<file path="config.mk">
export PLATFORM = asap7
export DESIGN_NAME = daq_frame_packetizer
export DESIGN_NICKNAME = d
export VERILOG_FILES = /design/src/rtl/daq_pkg.sv /design/src/rtl/daq_conv_timer.sv /design/src/rtl/daq_frame_packetizer.sv
export SDC_FILE = /design/constraint.sdc
export NUM_CORES = 1
export LEC_CHECK = 0
export ABC_CLOCK_PERIOD_IN_PS = 510
export BUFFER_PORTS_ARGS = -buffer_cell BUFx2_ASAP7_75t_R
export CORE_UTILIZATION = 40
export CORNER = TC
export DETAILED_ROUTE_END_ITERATION = 12
export GPL_ROUTABILITY_DRIVEN = 0
export PLACE_DENSITY = 0.68
export SYNTH_ARGS = -nofsm -noshare
export SYNTH_HDL_FRONTEND = slang
export SYNTH_HIERARCHICAL = 1
export SYNTH_MINIMUM_KEEP_SIZE = 0
export SYNTH_SLANG_ARGS = --single-unit
</file>
<file path="constraint.sdc">
# times in ps, capacitances in fF
create_clock -name clk_i -period 510 [get_ports clk_i]
set_clock_uncertainty 15 [all_clocks]
set_input_delay 25.5 -clock clk_i [delete_from_list [all_inputs] [get_ports clk_i]]
set_output_delay 25.5 -clock clk_i [all_outputs]
set_load 10 [all_outputs]
</file>
<file path="src/rtl/daq_pkg.sv">
// Shared constants, FSM state encoding and frame sizing for the DAQ frame packetizer.
package daq_pkg;

  localparam logic [7:0] SYNC_BYTE = 8'hA5;

  typedef enum logic [3:0] {
    ST_IDLE,
    ST_CONV,
    ST_WAIT_HI,
    ST_WAIT_LO,
    ST_HDR,
    ST_RD,
    ST_EMIT_MSB,
    ST_EMIT_LSB,
    ST_GAP
  } state_t;

  function automatic int unsigned frame_len(input int unsigned num_adc, input int unsigned num_ch);
    return 3 + 2 * num_adc * num_ch;
  endfunction

endpackage

</file>
<file path="src/rtl/daq_conv_timer.sv">
// Conversion period timer and CONVST low-pulse shaper.
module daq_conv_timer #(
  parameter int unsigned CLK_DIV  = 500,
  parameter int unsigned CONV_LOW = 50
) (
  input  logic clk_i,
  input  logic reset_i,
  input  logic enable_i,
  input  logic start_i,
  output logic tick_o,
  output logic convst_o,
  output logic conv_done_o
);

  localparam int unsigned TW = (CLK_DIV > 1) ? $clog2(CLK_DIV) : 1;
  localparam int unsigned PW = (CONV_LOW > 1) ? $clog2(CONV_LOW) : 1;

  logic [TW-1:0] timer_q, timer_d;
  logic [PW-1:0] pulse_q, pulse_d;
  logic          convst_q, convst_d;

  always_comb begin
    timer_d = '0;
    if (enable_i && timer_q != TW'(CLK_DIV - 1)) timer_d = timer_q + 1'b1;

    convst_d = convst_q;
    pulse_d  = pulse_q;
    if (start_i) begin
      convst_d = 1'b0;
      pulse_d  = PW'(CONV_LOW - 1);
    end else if (!convst_q) begin
      if (pulse_q == '0) convst_d = 1'b1;
      else               pulse_d  = pulse_q - 1'b1;
    end
  end

  always_ff @(posedge clk_i or posedge reset_i) begin
    if (reset_i) begin
      timer_q  <= '0;
      pulse_q  <= '0;
      convst_q <= 1'b1;
    end else begin
      timer_q  <= timer_d;
      pulse_q  <= pulse_d;
      convst_q <= convst_d;
    end
  end

  assign tick_o      = enable_i && (timer_q == '0);
  assign convst_o    = convst_q;
  assign conv_done_o = !convst_q && (pulse_q == '0);

endmodule

</file>
<file path="src/rtl/daq_frame_packetizer.sv">
// Multi-ADC AD7606 readout: periodic conversion, BUSY wait, sequential channel reads and
// framed byte stream into a FIFO write port with back-pressure, drop and overrun counters.
module daq_frame_packetizer
  import daq_pkg::*;
#(
  parameter int unsigned CLK_DIV  = 500,
  parameter int unsigned CONV_LOW = 50,
  parameter int unsigned NUM_ADC  = 4,
  parameter int unsigned NUM_CH   = 8,
  parameter int unsigned RD_LOW   = 2,
  parameter int unsigned RD_HIGH  = 2,
  parameter int unsigned BUSY_TO  = 400
) (
  input  logic               clk_i,
  input  logic               reset_i,
  input  logic               enable_i,
  input  logic [2:0]         os_sel_i,
  output logic [2:0]         adc_os_o,
  output logic               adc_convst_o,
  input  logic               adc_busy_i,
  output logic [NUM_ADC-1:0] adc_cs_n_o,
  output logic               adc_rd_n_o,
  input  logic [15:0]        adc_db_i,
  input  logic               adc_frstdata_i,
  output logic [7:0]         fifo_data_o,
  output logic               fifo_wrreq_o,
  input  logic               fifo_wrfull_i,
  output logic [15:0]        drop_cnt_o,
  output logic [15:0]        ovr_cnt_o,
  output logic               err_o
);

  localparam logic [15:0] BUSY_LIMIT   = 16'(BUSY_TO);
  localparam logic [7:0]  RD_LOW_LAST  = 8'(RD_LOW - 1);
  localparam logic [7:0]  RD_HIGH_LAST = 8'(RD_HIGH - 1);
  localparam logic [2:0]  ADC_LAST     = 3'(NUM_ADC - 1);
  localparam logic [2:0]  CH_LAST      = 3'(NUM_CH - 1);

  state_t      state_q, state_d;
  logic [15:0] seq_q, seq_d;
  logic [15:0] fseq_q, fseq_d;
  logic [2:0]  os_q, os_d;
  logic [2:0]  adc_q, adc_d;
  logic [2:0]  ch_q, ch_d;
  logic [7:0]  phase_q, phase_d;
  logic [15:0] wait_q, wait_d;
  logic [15:0] sample_q, sample_d;
  logic [1:0]  hdr_q, hdr_d;
  logic [15:0] drop_q, drop_d;
  logic [15:0] ovr_q, ovr_d;
  logic        err_q, err_d;

  logic tick, start, conv_done, cs_active, last_sample;

  daq_conv_timer #(
    .CLK_DIV  (CLK_DIV),
    .CONV_LOW (CONV_LOW)
  ) u_timer (
    .clk_i       (clk_i),
    .reset_i     (reset_i),
    .enable_i    (enable_i),
    .start_i     (start),
    .tick_o      (tick),
    .convst_o    (adc_convst_o),
    .conv_done_o (conv_done)
  );

  assign last_sample = (adc_q == ADC_LAST) && (ch_q == CH_LAST);
  assign cs_active   = (state_q == ST_RD) || (state_q == ST_EMIT_MSB) ||
                       (state_q == ST_EMIT_LSB) || (state_q == ST_GAP);

  always_comb begin
    state_d      = state_q;
    seq_d        = seq_q;
    fseq_d       = fseq_q;
    os_d         = os_q;
    adc_d        = adc_q;
    ch_d         = ch_q;
    phase_d      = phase_q;
    wait_d       = wait_q;
    sample_d     = sample_q;
    hdr_d        = hdr_q;
    drop_d       = drop_q;
    ovr_d        = ovr_q;
    err_d        = err_q;
    start        = 1'b0;
    fifo_wrreq_o = 1'b0;
    fifo_data_o  = '0;
    adc_rd_n_o   = 1'b1;

    if (tick && state_q != ST_IDLE && ovr_q != '1) ovr_d = ovr_q + 16'd1;

    unique case (state_q)
      ST_IDLE: begin
        if (tick) begin
          start   = 1'b1;
          os_d    = os_sel_i;
          fseq_d  = seq_q;
          seq_d   = seq_q + 16'd1;
          state_d = ST_CONV;
        end
      end
      ST_CONV: begin
        if (conv_done) begin
          wait_d  = '0;
          state_d = ST_WAIT_HI;
        end
      end
      ST_WAIT_HI, ST_WAIT_LO: begin
        wait_d = wait_q + 16'd1;
        if (wait_q == BUSY_LIMIT) begin
          err_d   = 1'b1;
          state_d = ST_IDLE;
        end else if (state_q == ST_WAIT_HI && adc_busy_i) begin
          state_d = ST_WAIT_LO;
        end else if (state_q == ST_WAIT_LO && !adc_busy_i) begin
          hdr_d   = '0;
          state_d = ST_HDR;
        end
      end
      ST_HDR: begin
        unique case (hdr_q)
          2'd0:    fifo_data_o = SYNC_BYTE;
          2'd1:    fifo_data_o = fseq_q[15:8];
          default: fifo_data_o = fseq_q[7:0];
        endcase
        // Full on the first header cycle drops the whole frame; later fulls just stall.
        if (!fifo_wrfull_i) begin
          fifo_wrreq_o = 1'b1;
          if (hdr_q == 2'd2) begin
            adc_d   = '0;
            ch_d    = '0;
            phase_d = '0;
            state_d = ST_GAP;
          end else begin
            hdr_d = hdr_q + 2'd1;
          end
        end else if (hdr_q == 2'd0) begin
          if (drop_q != '1) drop_d = drop_q + 16'd1;
          state_d = ST_IDLE;
        end
      end
      ST_RD: begin
        adc_rd_n_o = 1'b0;
        if (phase_q == RD_LOW_LAST) begin
          sample_d = adc_db_i;
          if (ch_q == '0 && !adc_frstdata_i) err_d = 1'b1;
          state_d = ST_EMIT_MSB;
        end else begin
          phase_d = phase_q + 8'd1;
        end
      end
      ST_EMIT_MSB: begin
        fifo_data_o = sample_q[15:8];
        if (!fifo_wrfull_i) begin
          fifo_wrreq_o = 1'b1;
          state_d      = ST_EMIT_LSB;
        end
      end
      ST_EMIT_LSB: begin
        fifo_data_o = sample_q[7:0];
        if (!fifo_wrfull_i) begin
          fifo_wrreq_o = 1'b1;
          if (last_sample) begin
            state_d = ST_IDLE;
          end else begin
            if (ch_q == CH_LAST) begin
              ch_d  = '0;
              adc_d = adc_q + 3'd1;
            end else begin
              ch_d = ch_q + 3'd1;
            end
            phase_d = '0;
            state_d = ST_GAP;
          end
        end
      end
      ST_GAP: begin
        // Chip select for the upcoming read settles here, while RD_N is still high.
        if (phase_q == RD_HIGH_LAST) begin
          phase_d = '0;
          state_d = ST_RD;
        end else begin
          phase_d = phase_q + 8'd1;
        end
      end
      default: state_d = ST_IDLE;
    endcase
  end

  always_comb begin
    adc_cs_n_o = '1;
    if (cs_active) begin
      for (int unsigned i = 0; i < NUM_ADC; i++) begin
        if (adc_q == 3'(i)) adc_cs_n_o[i] = 1'b0;
      end
    end
  end

  always_ff @(posedge clk_i or posedge reset_i) begin
    if (reset_i) begin
      state_q  <= ST_IDLE;
      seq_q    <= '0;
      fseq_q   <= '0;
      os_q     <= '0;
      adc_q    <= '0;
      ch_q     <= '0;
      phase_q  <= '0;
      wait_q   <= '0;
      sample_q <= '0;
      hdr_q    <= '0;
      drop_q   <= '0;
      ovr_q    <= '0;
      err_q    <= 1'b0;
    end else begin
      state_q  <= state_d;
      seq_q    <= seq_d;
      fseq_q   <= fseq_d;
      os_q     <= os_d;
      adc_q    <= adc_d;
      ch_q     <= ch_d;
      phase_q  <= phase_d;
      wait_q   <= wait_d;
      sample_q <= sample_d;
      hdr_q    <= hdr_d;
      drop_q   <= drop_d;
      ovr_q    <= ovr_d;
      err_q    <= err_d;
    end
  end

  assign adc_os_o   = os_q;
  assign drop_cnt_o = drop_q;
  assign ovr_cnt_o  = ovr_q;
  assign err_o      = err_q;

endmodule

</file>
# Word-level counts from Yosys, hierarchy flattened

Cells that the tools add are included.

Output and inout port bits: 51
Logic and storage cells: 169
Input port bits: 25
Register bits after elaboration: 136

Eq/ne operators: 41
Reductions and logical operators: 40
Multiplexer cells: 62
Add/sub/neg operators: 10

Operator list:

| cell                    | count |
|---|---|
| $add A16 B1 Y16 const B | 4 |
| $mux W4                 | 14 |
| $mux W8                 | 6 |
| $ne A16 B16 Y1 const B  | 2 |
| $ne A2 B2 Y1 const B    | 16 |
| $pmux W16 S2            | 1 |
| $pmux W4 S8             | 1 |
| $pmux W8 S4             | 1 |
| $mux W3                 | 8 |
| $pmux W8 S3             | 1 |
| $mux W6                 | 3 |
| $reduce_and A6 Y1       | 3 |
| $eq A16 B9 Y1 const B   | 1 |
| $eq A4 B3 Y1 const B    | 4 |
| $mux W16                | 1 |
| $pmux W8 S2             | 1 |
| $mux W1                 | 15 |
| $pmux W3 S2             | 2 |
| $mux W2                 | 5 |
| $add A9 B1 Y9 const B   | 1 |
| $logic_and A1 B1 Y1     | 9 |
| $logic_not A9 Y1        | 1 |
| $mux W9                 | 1 |
| $ne A9 B9 Y1 const B    | 1 |
| 32 further kinds        | 51 |

# Depth between registers and ports, before layout

Gate-level depths: netlist of run 1.

Depth after elaboration: 6
Gate-level depth with buffers: 9
Depth with buffers taken out: 9

# Cells and area by module

The synthesis of run 1 kept the hierarchy.

Modules (own cells, without submodules):

| module               | cells an instance | times used | sequential area each (µm²) | area an instance (µm²) |
|---|---|---|---|---|
| daq_frame_packetizer | 623               | 1          | 45.490                     | 92.962 |
| daq_conv_timer       | 76                | 1          | 6.065                      | 11.635 |

# Worst setup path before layout of run 1

Ideal clock, no wire load.

Kind: flip-flop to flip-flop
From: reg u_timer.timer_q[2]
To: reg seq_q[15]
Setup slack: 90.4 ps
Setup time: 18.9 ps
Cell stages (with the launch flop): 9
Data required time: 476.1 ps
Clock period less this slack: 419.6 ps
Buffers on the path: 0
Arrival: 385.7 ps
Path through: DFFASRHQNx1 AND4x1 AND3x1 INVx1 OR5x1 OR5x1 OR4x1 OR3x1 XOR2x2

Cells in the longest elaborated chain, start to end: 3

Ends and longest elaborated chain:

| what                        | RTL line                    | source |
|---|---|---|
| from (decl)                 | daq_conv_timer.sv:18        | `logic [TW-1:0] timer_q, timer_d;` |
| from (signal assigned)      | daq_conv_timer.sv:43        | `timer_q <= timer_d;` |
| $logic_not A9 Y1            | daq_conv_timer.sv:49        | `assign tick_o = enable_i && (timer_q == '0);` |
| $logic_and A1 B1 Y1         | daq_conv_timer.sv:49        |  |
| via tick                    | daq_frame_packetizer.sv:53  | `logic tick, start, conv_done, cs_active, last_sample;` |
| $reduce_and A2 Y1 (no line) | -                           |  |
| to (signal assigned)        | daq_frame_packetizer.sv:217 | `seq_q <= seq_d;` |
| to (decl)                   | daq_frame_packetizer.sv:40  | `logic [15:0] seq_q, seq_d;` |

The timed path passes the listed nets, and every way through them passes these cells.
A chain may end at the register's enable or synchronous reset.

# Worst setup path after layout of run 1

Same ends and word-level chain as after synthesis.

==> results of run 1 <==
layer usage:
metal	global-route usage [%]	vias up
M1	-	2856
M2	18.1	4101
M3	15.2	354
M4	2.56	44
M5	1.40	0
M6	0	0
M7	0	-
report_power, final:
part / switching (mW) / internal (mW) / total [mW]
Sequential: 0.113 / 0.421 / 0.534
Clock: 0.131 / 0.173 / 0.304
Combinational: 0.364 / 0.279 / 0.643
Total: 0.608 / 0.873 / 1.48
stage by stage:
stage	instance area [µm²]	util (%)	power (mW)	std cells	setup WS, ps
finish	130	50.7	1.48	1131	62.6
global route	130	50.7	1.53	1131	50.4
CTS	130	50.7	1.48	1129	63.7
detailed placement	118	46.1	1.15	1009	72.0
global placement	118	46.1	1.14	1009	75.9
floorplan	110	-	1.06	833	90.4
final cells by class:
class | instances | area [µm²] | share of cell area (%)
tie cells | 136 | 5.95 | 4.57
well taps | 118 | 3.44 | 2.65
flip-flops and latches | 136 | 51.6 | 39.6
clock inverters | 9 | 1.01 | 0.774
inverters | 89 | 3.92 | 3.02
repair buffers | 172 | 12.7 | 9.75
clock buffers | 22 | 4.14 | 3.18
multi-input cells | 449 | 47.3 | 36.4
critical path, stage by stage, from the launching register on:
cell	delay, ps
DFFASRHQNx1	76
AND4x1	38
AND3x1	40
INVx1	17
OR5x1	50
OR5x1	64
OR4x1	53
OR3x1	37
XOR2x2	35
synthesized netlist by cell type (24+ instances only):
master,number
INVx1,89
NOR2x1,30
XNOR2x2,27
AND2x2,43
AO21x1,27
OR3x1,47
DFFASRHQNx1,136
OA21x2,35
AND3x1,32
AOI21x1,27
NAND2x1,40
OAI21x1,24
timing repair:
action | CTS | global route
gates resized for setup | 0 | 0
endpoints found under the hold margin | 116 | 2
hold buffers | 89 | 2
sequential cells by signal, indices dropped and copies added (netlist names):
register	flops
adc_q	3
u_timer/pulse_q	6
ch_q	3
adc_os_o	3
u_timer/timer_q	9
hdr_q	2
drop_cnt_o	16
fseq_q	16
err_o	1
seq_q	16
wait_q	16
sample_q	16
phase_q	8
u_timer/convst_o	1
ovr_cnt_o	16
state_q	4
logic make-up after synthesis:
logic type / synth area share, %
AND/OR/NAND/NOR: 23.5
AO/OA/AOI/OAI: 15.6
flip-flops: 49.3
buffers and inverters: 5.37
XOR/XNOR: 6.13
other: 0.0836
path summary, 6_finish.rpt:
path / startpoint / to / slack [ps] / cells past startpoint
worst max-delay path: u_timer/timer_q[2] / seq_q[15] / 63 / 8
worst min-delay path: enable_i / u_timer/timer_q[1] / 5 / 5
worst max register to register: u_timer/timer_q[2] / seq_q[15] / 63 / 8
worst min register to register: fseq_q[8] / fseq_q[8] / 42 / 1
max in group asynchronous: reset_i / drop_cnt_o[5] / 309 / 8
min in group asynchronous: reset_i / u_timer/convst_o / 17 / 7
cells in the final DEF, fill, tap and decap left out, types with 14 or more instances in the layout:
cell / netlist / layout
BUFx2: 20 / 167
DFFASRHQNx1: 136 / 136
TIEHIx1: 2 / 136
INVx1: 89 / 88
OR3x1: 47 / 47
AND2x2: 43 / 43
NAND2x1: 40 / 40
OA21x2: 35 / 35
AND3x1: 32 / 32
NOR2x1: 30 / 30
AO21x1: 27 / 27
XNOR2x2: 27 / 27
AOI21x1: 27 / 27
OAI21x1: 24 / 24
OR4x1: 22 / 22
OR2x2: 21 / 21
BUFx10: 0 / 16
AND4x1: 14 / 14
OR5x1: 14 / 14
==> impl_metrics.py, run 1 <==
metrics = {
    "sta": {
        "rsz0062_at_grt": "no",
        "hold_viol": 0,
        "worst_slew_pin_slew_ps": 231,
        "fmax_ghz": 2.24,
        "holdWs_ps": 4.60,
        "slew_headroom_pct": 27.7,
        "min_period_over_period_pct": 87.7,
        "setup_viol_count_final": 0,
        "timing.final.crit_period_ps": 447,
        "slew_viol_final": 0,
        "finalSetupTns_ps": 0,
    },
    "hold_path": {
        "hold_path_class": "in -> reg",
    },
    "synthesis": {
        "synth.distinct_cells": 35,
        "synth_top_area_share_pct": 49.3,
        "syn_area_um2": 105,
        "synth_seq_cells": 136,
        "async_reset_ff_share_pct": 100,
        "yosys-top-cells-area": "DFFASRHQNx1 49%, XNOR2x2 4.1%, OR3x1 3.9%",
        "ys.flop_type": "DFFASRHQNx1",
        "syn-mean-instance-area_um2": 0.150,
        "synth_cells": 699,
        "ys_seq_area_share_pct": 49.3,
        "yosysWarnings": 33,
        "yosysTopAreaCell": "DFFASRHQNx1",
    },
    "clock_tree": {
        "clockRootBuffer": "BUFx4",
        "postCtsSetupBuffers": 0,
        "htree_levels": 4,
        "clockBufferDepth": 2,
        "numCtsBuffers": 17,
        "clk_pin_slew_ps": 15,
        "cts_tree": "built",
        "clkSinkCount": 136,
        "clk_latency_ps": 85,
    },
    "route": {
        "wl_m4_um": 168,
        "routedWlPerCell_um": 1.76,
        "via_per_inst": 6.50,
        "drc": 0,
        "m3WireLength_um": 982,
        "wl_mm": 1.99,
        "firstDrtPassIters": 4,
        "highest_layer": "M5",
        "vias": 7355,
        "postRouteAntennaNets": 0,
        "first_iter_violations": 182,
        "wl_m2_um": 802,
    },
    "global_routing": {
        "overflow": 0,
        "grt_pass1_vias": 6898,
        "grt_usage_pct": 7.57,
        "grt_pass1_wl_mm": 3.30,
        "grt_start_max_net_pins": 69,
    },
    "worst_setup_path": {
        "critPathKind": "reg -> reg",
        "crit_path_start_kind": "flop",
        "crit_fanout": 5,
        "cp-end-kind": "flop",
        "cp.required_ps": 558,
        "cp.arrival_ps": 496,
    },
    "placement": {
        "io_buffers": 75,
        "dp_hpwl_mm": 1.38,
    },
    "floorplan": {
        "io_pins": 76,
        "rows": 59,
        "initial_utilization_pct": 40.8,
        "dieHeight_um": 18.2,
        "die_x_um": 18.2,
        "coreArea_um2": 256,
        "dieArea_um2": 330,
    },
    "status": {
        "run_status": "complete, no violations",
    },
    "final_layout": {
        "synthToLayoutAreaGrowth_pct": 24.3,
        "fillers": 1285,
        "drive_above_1_share_pct": 35.7,
        "final_nets": 1026,
        "n_antenna_cell": 0,
    },
    "power_and_ir_drop": {
        "ir_drop_v": 0.00539,
        "power_leakage_nw": 92.4,
        "power.density_nw_per_um2": 11400,
    },
    "job": {
        "drv_cap": 0,
    },
}
No activity file was read; power rests on OpenSTA's default activity.
==> run 2, diff against run 1 <==
- ABC_AREA: default -> 0
- CORE_MARGIN: default -> 2.5
==> impl_metrics.py, run 2 (synthesized netlist as in run 1, its figures left out) <==
metrics = {
    "status": {
        "run_status": "finished with violations",
        "violations": "hold timing",
    },
    "worst_setup_path": {
        "critPathKind": "reg -> out",
        "worst-path-buf-inv": 3,
        "cp.required_ps": 470,
        "slowest_delay_ps": 91,
        "critPathTopFamily": "buffers and inverters",
        "cp-end-kind": "output port",
        "crit_path_start_kind": "flop",
        "critPathSlowestCell": "DFFASRHQNx1",
        "cpMostUsedCell": "INVx1",
        "cp.arrival_ps": 408,
        "crit_path_cell_trace": "INVx1 -> AND3x1 -> NAND2x1 -> OA222x2 -> INVx1 -> BUFx2",
        "crit_fanout": 11,
    },
    "global_routing": {
        "grt_usage_pct": 5.64,
        "grt_start_max_net_pins": 80,
        "grt_pass1_vias": 6730,
        "overflow": 0,
        "grt_pass1_wl_mm": 3.41,
    },
    "power_and_ir_drop": {
        "ir_drop_v": 0.00633,
        "power_leakage_nw": 91.9,
        "power.density_nw_per_um2": 11400,
    },
    "hold_path": {
        "hold_path_class": "in -> async",
    },
    "route": {
        "postRouteAntennaNets": 0,
        "routedWlPerCell_um": 1.84,
        "firstDrtPassIters": 4,
        "vias": 7400,
        "first_iter_violations": 176,
        "via_per_inst": 6.57,
        "wl_mm": 2.07,
        "drc": 0,
        "wl_m2_um": 835,
        "m3WireLength_um": 987,
        "wl_m4_um": 194,
    },
    "floorplan": {
        "die_x_um": 21.2,
        "dieHeight_um": 21.2,
        "io_pins": 76,
        "initial_utilization_pct": 40.8,
        "rows": 59,
        "coreArea_um2": 256,
        "dieArea_um2": 448,
    },
    "final_layout": {
        "final_cell_mix": "163 x BUFx2, 136 x DFFASRHQNx1, 136 x TIEHIx1",
        "postLayoutCoreUtil_pct": 50.5,
        "drive_above_1_share_pct": 35.4,
        "n_antenna_cell": 0,
        "fillers": 1317,
        "final_nets": 1020,
        "layout_commonest_cell": "BUFx2",
        "synthToLayoutAreaGrowth_pct": 23.8,
        "design_area_um2": 129,
    },
    "clock_tree": {
        "numCtsBuffers": 17,
        "clk_pin_slew_ps": 15,
        "cts_resized": 0,
        "clk_latency_ps": 84,
        "clockRootBuffer": "BUFx4",
        "cts_tree": "built",
        "clockBufferDepth": 2,
        "htree_levels": 4,
        "clkSinkCount": 136,
    },
    "sta": {
        "min_period_over_period_pct": 88.0,
        "fmax_ghz": 2.23,
        "slew_viol_final": 0,
        "setup_viol_count_final": 0,
        "timing.final.crit_period_ps": 449,
        "finalSetupTns_ps": 0,
        "slew_headroom_pct": 34.8,
        "holdWs_ps": -2.14,
        "rsz0062_at_grt": "no",
        "worst_slew_pin_slew_ps": 209,
        "hold_viol": 2,
    },
    "job": {
        "drv_cap": 0,
    },
    "placement": {
        "io_buffers": 75,
        "postPlaceCellArea_um2": 118,
        "dp_hpwl_mm": 1.50,
    },
}
[run 2: tightest hold or removal path: stages]
cell	delay (ps)
BUFx2	15
BUFx2	17
BUFx2	17
BUFx2	20
INVx3	8
BUFx6f	32
[run 2: final timing paths]
check                      cells after the start            endpoint  slack [ps]                from
max                                            6      fifo_data_o[6]          61          state_q[1]
min                                            6        ovr_cnt_o[7]          -2             reset_i
max reg2reg                                    8           seq_q[15]          65  u_timer/timer_q[1]
min reg2reg                                    1          fseq_q[11]          42          fseq_q[11]
max in group asynchronous                      6             ch_q[2]         390             reset_i
min in group clk_i                             5  u_timer/timer_q[1]           3            enable_i
[run 2: cell type report]
type | instances | area (µm²) | share of cell area [%]
flip-flops and latches | 136 | 51.6 | 39.8
multi-input cells | 449 | 47.3 | 36.6
repair buffers | 166 | 12.2 | 9.46
tie cells | 136 | 5.95 | 4.59
clock buffers | 22 | 3.99 | 3.09
inverters | 89 | 3.92 | 3.03
well taps | 118 | 3.44 | 2.66
clock inverters | 10 | 1.02 | 0.788
[run 2: what timing repair did]
item | 4_1_cts | 5_1_grt
endpoints found under the setup margin | 0 | 0
hold buffers | 84 | 1
hold endpoints to repair | 91 | 1
setup buffers | 0 | 0
[run 2: routing by layer]
| layer | share of wire [%] | up-vias | GRT usage, % |
|---|---|---|---|
| M6 | 0 | 0 | 0 |
| M3 | 48 | 348 | 10.8 |
| M4 | 9.4 | 52 | 2.20 |
| M5 | 2.4 | 2 | 1.45 |
| M1 | - | 2845 | - |
| M2 | 40 | 4153 | 13.1 |
| M7 | 0 | - | 0 |
[run 2: report_power, final]
group | switching [mW] | total, mW | internal, mW
Combinational | 0.367 | 0.646 | 0.279
Clock | 0.130 | 0.298 | 0.167
Sequential | 0.111 | 0.532 | 0.421
Total | 0.608 | 1.48 | 0.867
[run 2: through the flow]
step / worst slack [ps] / power [mW] / instances
4_1_cts: 65.2 / 1.48 / 1125
3_5_place_dp: 72.3 / 1.15 / 1009
5_1_grt: 43.5 / 1.53 / 1126
6_report: 61.2 / 1.48 / 1126
2_1_floorplan: 90.4 / 1.06 / 833
3_3_place_gp: 77.0 / 1.15 / 1009
==> run 3, diff against run 2 <==
- CORE_ASPECT_RATIO: default -> 0.7
- CORE_MARGIN: 2.5 -> 1
- HOLD_SLACK_MARGIN: default -> 6.0
==> impl_metrics.py, run 3 (synthesized netlist as in run 1, its figures left out) <==
metrics = {
    "power_and_ir_drop": {
        "power.density_nw_per_um2": 11500,
        "power_leakage_nw": 92.3,
        "pwr-share-comb_pct": 43.3,
        "switching_share_pct": 41.7,
        "seqPwrFrac_pct": 36.0,
        "p_clk_share_pct": 20.7,
        "cell_internal_pwr_mw": 0.865,
        "ir_drop_v": 0.00366,
        "switchingPower_mw": 0.617,
    },
    "global_routing": {
        "grt_start_max_net_pins": 102,
        "grt_usage_pct": 7.37,
        "grt_pass1_wl_mm": 3.22,
        "overflow": 0,
        "grt_pass1_vias": 6559,
    },
    "worst_setup_path": {
        "crit_fanout": 12,
        "cp.required_ps": 470,
        "critPathSlowestCell": "DFFASRHQNx1",
        "cp-end-kind": "output port",
        "crit_path_cell_trace": "INVx1 -> AND3x1 -> NAND2x1 -> OA222x2 -> INVx1 -> BUFx2",
        "worst-path-buf-inv": 3,
        "crit_path_start_kind": "flop",
        "slowest_delay_ps": 97,
        "critPathTopFamily": "flip-flops",
        "cp.arrival_ps": 408,
        "critPathKind": "reg -> out",
        "cpMostUsedCell": "INVx1",
    },
    "sta": {
        "min_period_over_period_pct": 88.0,
        "timing.final.crit_period_ps": 449,
        "rsz0062_at_grt": "no",
        "finalSetupTns_ps": 0,
        "slew_viol_final": 0,
        "worst_slew_pin_slew_ps": 188,
        "fmax_ghz": 2.23,
        "slew_headroom_pct": 41.4,
        "setup_viol_count_final": 0,
        "hold_viol": 0,
    },
    "route": {
        "routedWlPerCell_um": 1.80,
        "highest_layer": "M5",
        "wl_m4_um": 219,
        "postRouteAntennaNets": 0,
        "via_per_inst": 6.75,
        "first_iter_violations": 201,
        "drc": 0,
        "wl_mm": 2.00,
        "vias": 7498,
        "m3WireLength_um": 862,
        "wl_m2_um": 873,
        "firstDrtPassIters": 4,
    },
    "floorplan": {
        "initial_utilization_pct": 41.0,
        "dieHeight_um": 15.5,
        "coreArea_um2": 255,
        "dieArea_um2": 331,
        "die_x_um": 21.3,
        "io_pins": 76,
        "rows": 49,
    },
    "job": {
        "drv_cap": 0,
    },
    "final_layout": {
        "final_nets": 1024,
        "postLayoutCoreUtil_pct": 50.6,
        "synthToLayoutAreaGrowth_pct": 23.4,
        "n_antenna_cell": 0,
        "layout_commonest_cell": "BUFx2",
        "fillers": 1288,
        "drive_above_1_share_pct": 35.7,
        "final_cell_mix": "167 x BUFx2, 136 x DFFASRHQNx1, 136 x TIEHIx1",
    },
    "clock_tree": {
        "htree_levels": 4,
        "clockBufferDepth": 2,
        "clk_pin_slew_ps": 16,
        "cts_tree": "built",
        "clockRootBuffer": "BUFx4",
        "postCtsSetupBuffers": 0,
        "clk_latency_ps": 85,
        "clkSinkCount": 136,
        "numCtsBuffers": 17,
        "cts_resized": 0,
    },
    "status": {
        "run_status": "complete, no violations",
    },
    "placement": {
        "io_buffers": 75,
        "dp_hpwl_mm": 1.39,
    },
    "hold_path": {
        "hold_path_class": "in -> async",
    },
}
-- run 3: changes by cell type in the layout (fill, tap and decap cells not counted), sizes merged --
cell     change
CKINVDC      -1
INV          +3
BUF          +2
-- run 3: tightest hold or removal path: cells and delay by family --
family	cells	cell delay, ps
buffers and inverters	5	123
-- run 3: worst paths after layout --
check / startpoint / endpoint / slack (ps) / cells after the start
worst max-delay path: state_q[2] / fifo_data_o[6] / 61 / 6
worst min-delay path: reset_i / u_timer/timer_q[8] / 10 / 5
worst max register to register: u_timer/timer_q[7] / seq_q[15] / 64 / 8
worst min register to register: fseq_q[1] / fseq_q[1] / 42 / 1
max in group asynchronous: reset_i / sample_q[9] / 394 / 6
min in group clk_i: os_sel_i[0] / adc_os_o[0] / 14 / 6
-- run 3: metal layers --
metal	GRT usage (%)	vias to the layer above
M1	-	2853
M7	0	-
M2	20.1	4140
M5	1.88	0
M6	0	0
M4	2.56	57
M3	12.1	448
-- run 3: power by group through the flow --
stage               clock network, mW  registers, mW  logic (mW)
global placement                    0          0.538       0.604
floorplan                           0          0.514       0.546
finish                          0.307          0.534       0.642
global route                    0.321          0.543       0.669
detailed placement                  0          0.540       0.608
CTS                             0.311          0.534       0.642
-- run 3: per-stage QoR --
stage / worst slack, ps / cell area (µm²) / hold WS [ps] / std cells / total power [mW]
CTS: 62.9 / 129 / 8.07 / 1110 / 1.49
finish: 61.2 / 129 / 10.0 / 1110 / 1.48
global placement: 74.1 / 118 / 29.6 / 987 / 1.14
floorplan: 90.4 / 110 / 12.1 / 833 / 1.06
global route: 47.7 / 129 / 8.79 / 1110 / 1.53
detailed placement: 70.2 / 118 / 30.2 / 987 / 1.15
-- run 3: cell type report --
class / instances / area (µm²) / share of cell area, %
clock inverters: 12 / 1.14 / 0.881
multi-input cells: 449 / 47.3 / 36.7
inverters: 89 / 3.92 / 3.04
repair buffers: 170 / 12.5 / 9.69
flip-flops and latches: 136 / 51.6 / 39.9
clock buffers: 20 / 3.82 / 2.96
well taps: 98 / 2.86 / 2.21
tie cells: 136 / 5.95 / 4.61
-- run 3: what timing repair did --
item / CTS / global route
hold buffers: 91 / 0
endpoints found under the setup margin: 0 / 0
hold endpoints to repair: 71 / 0
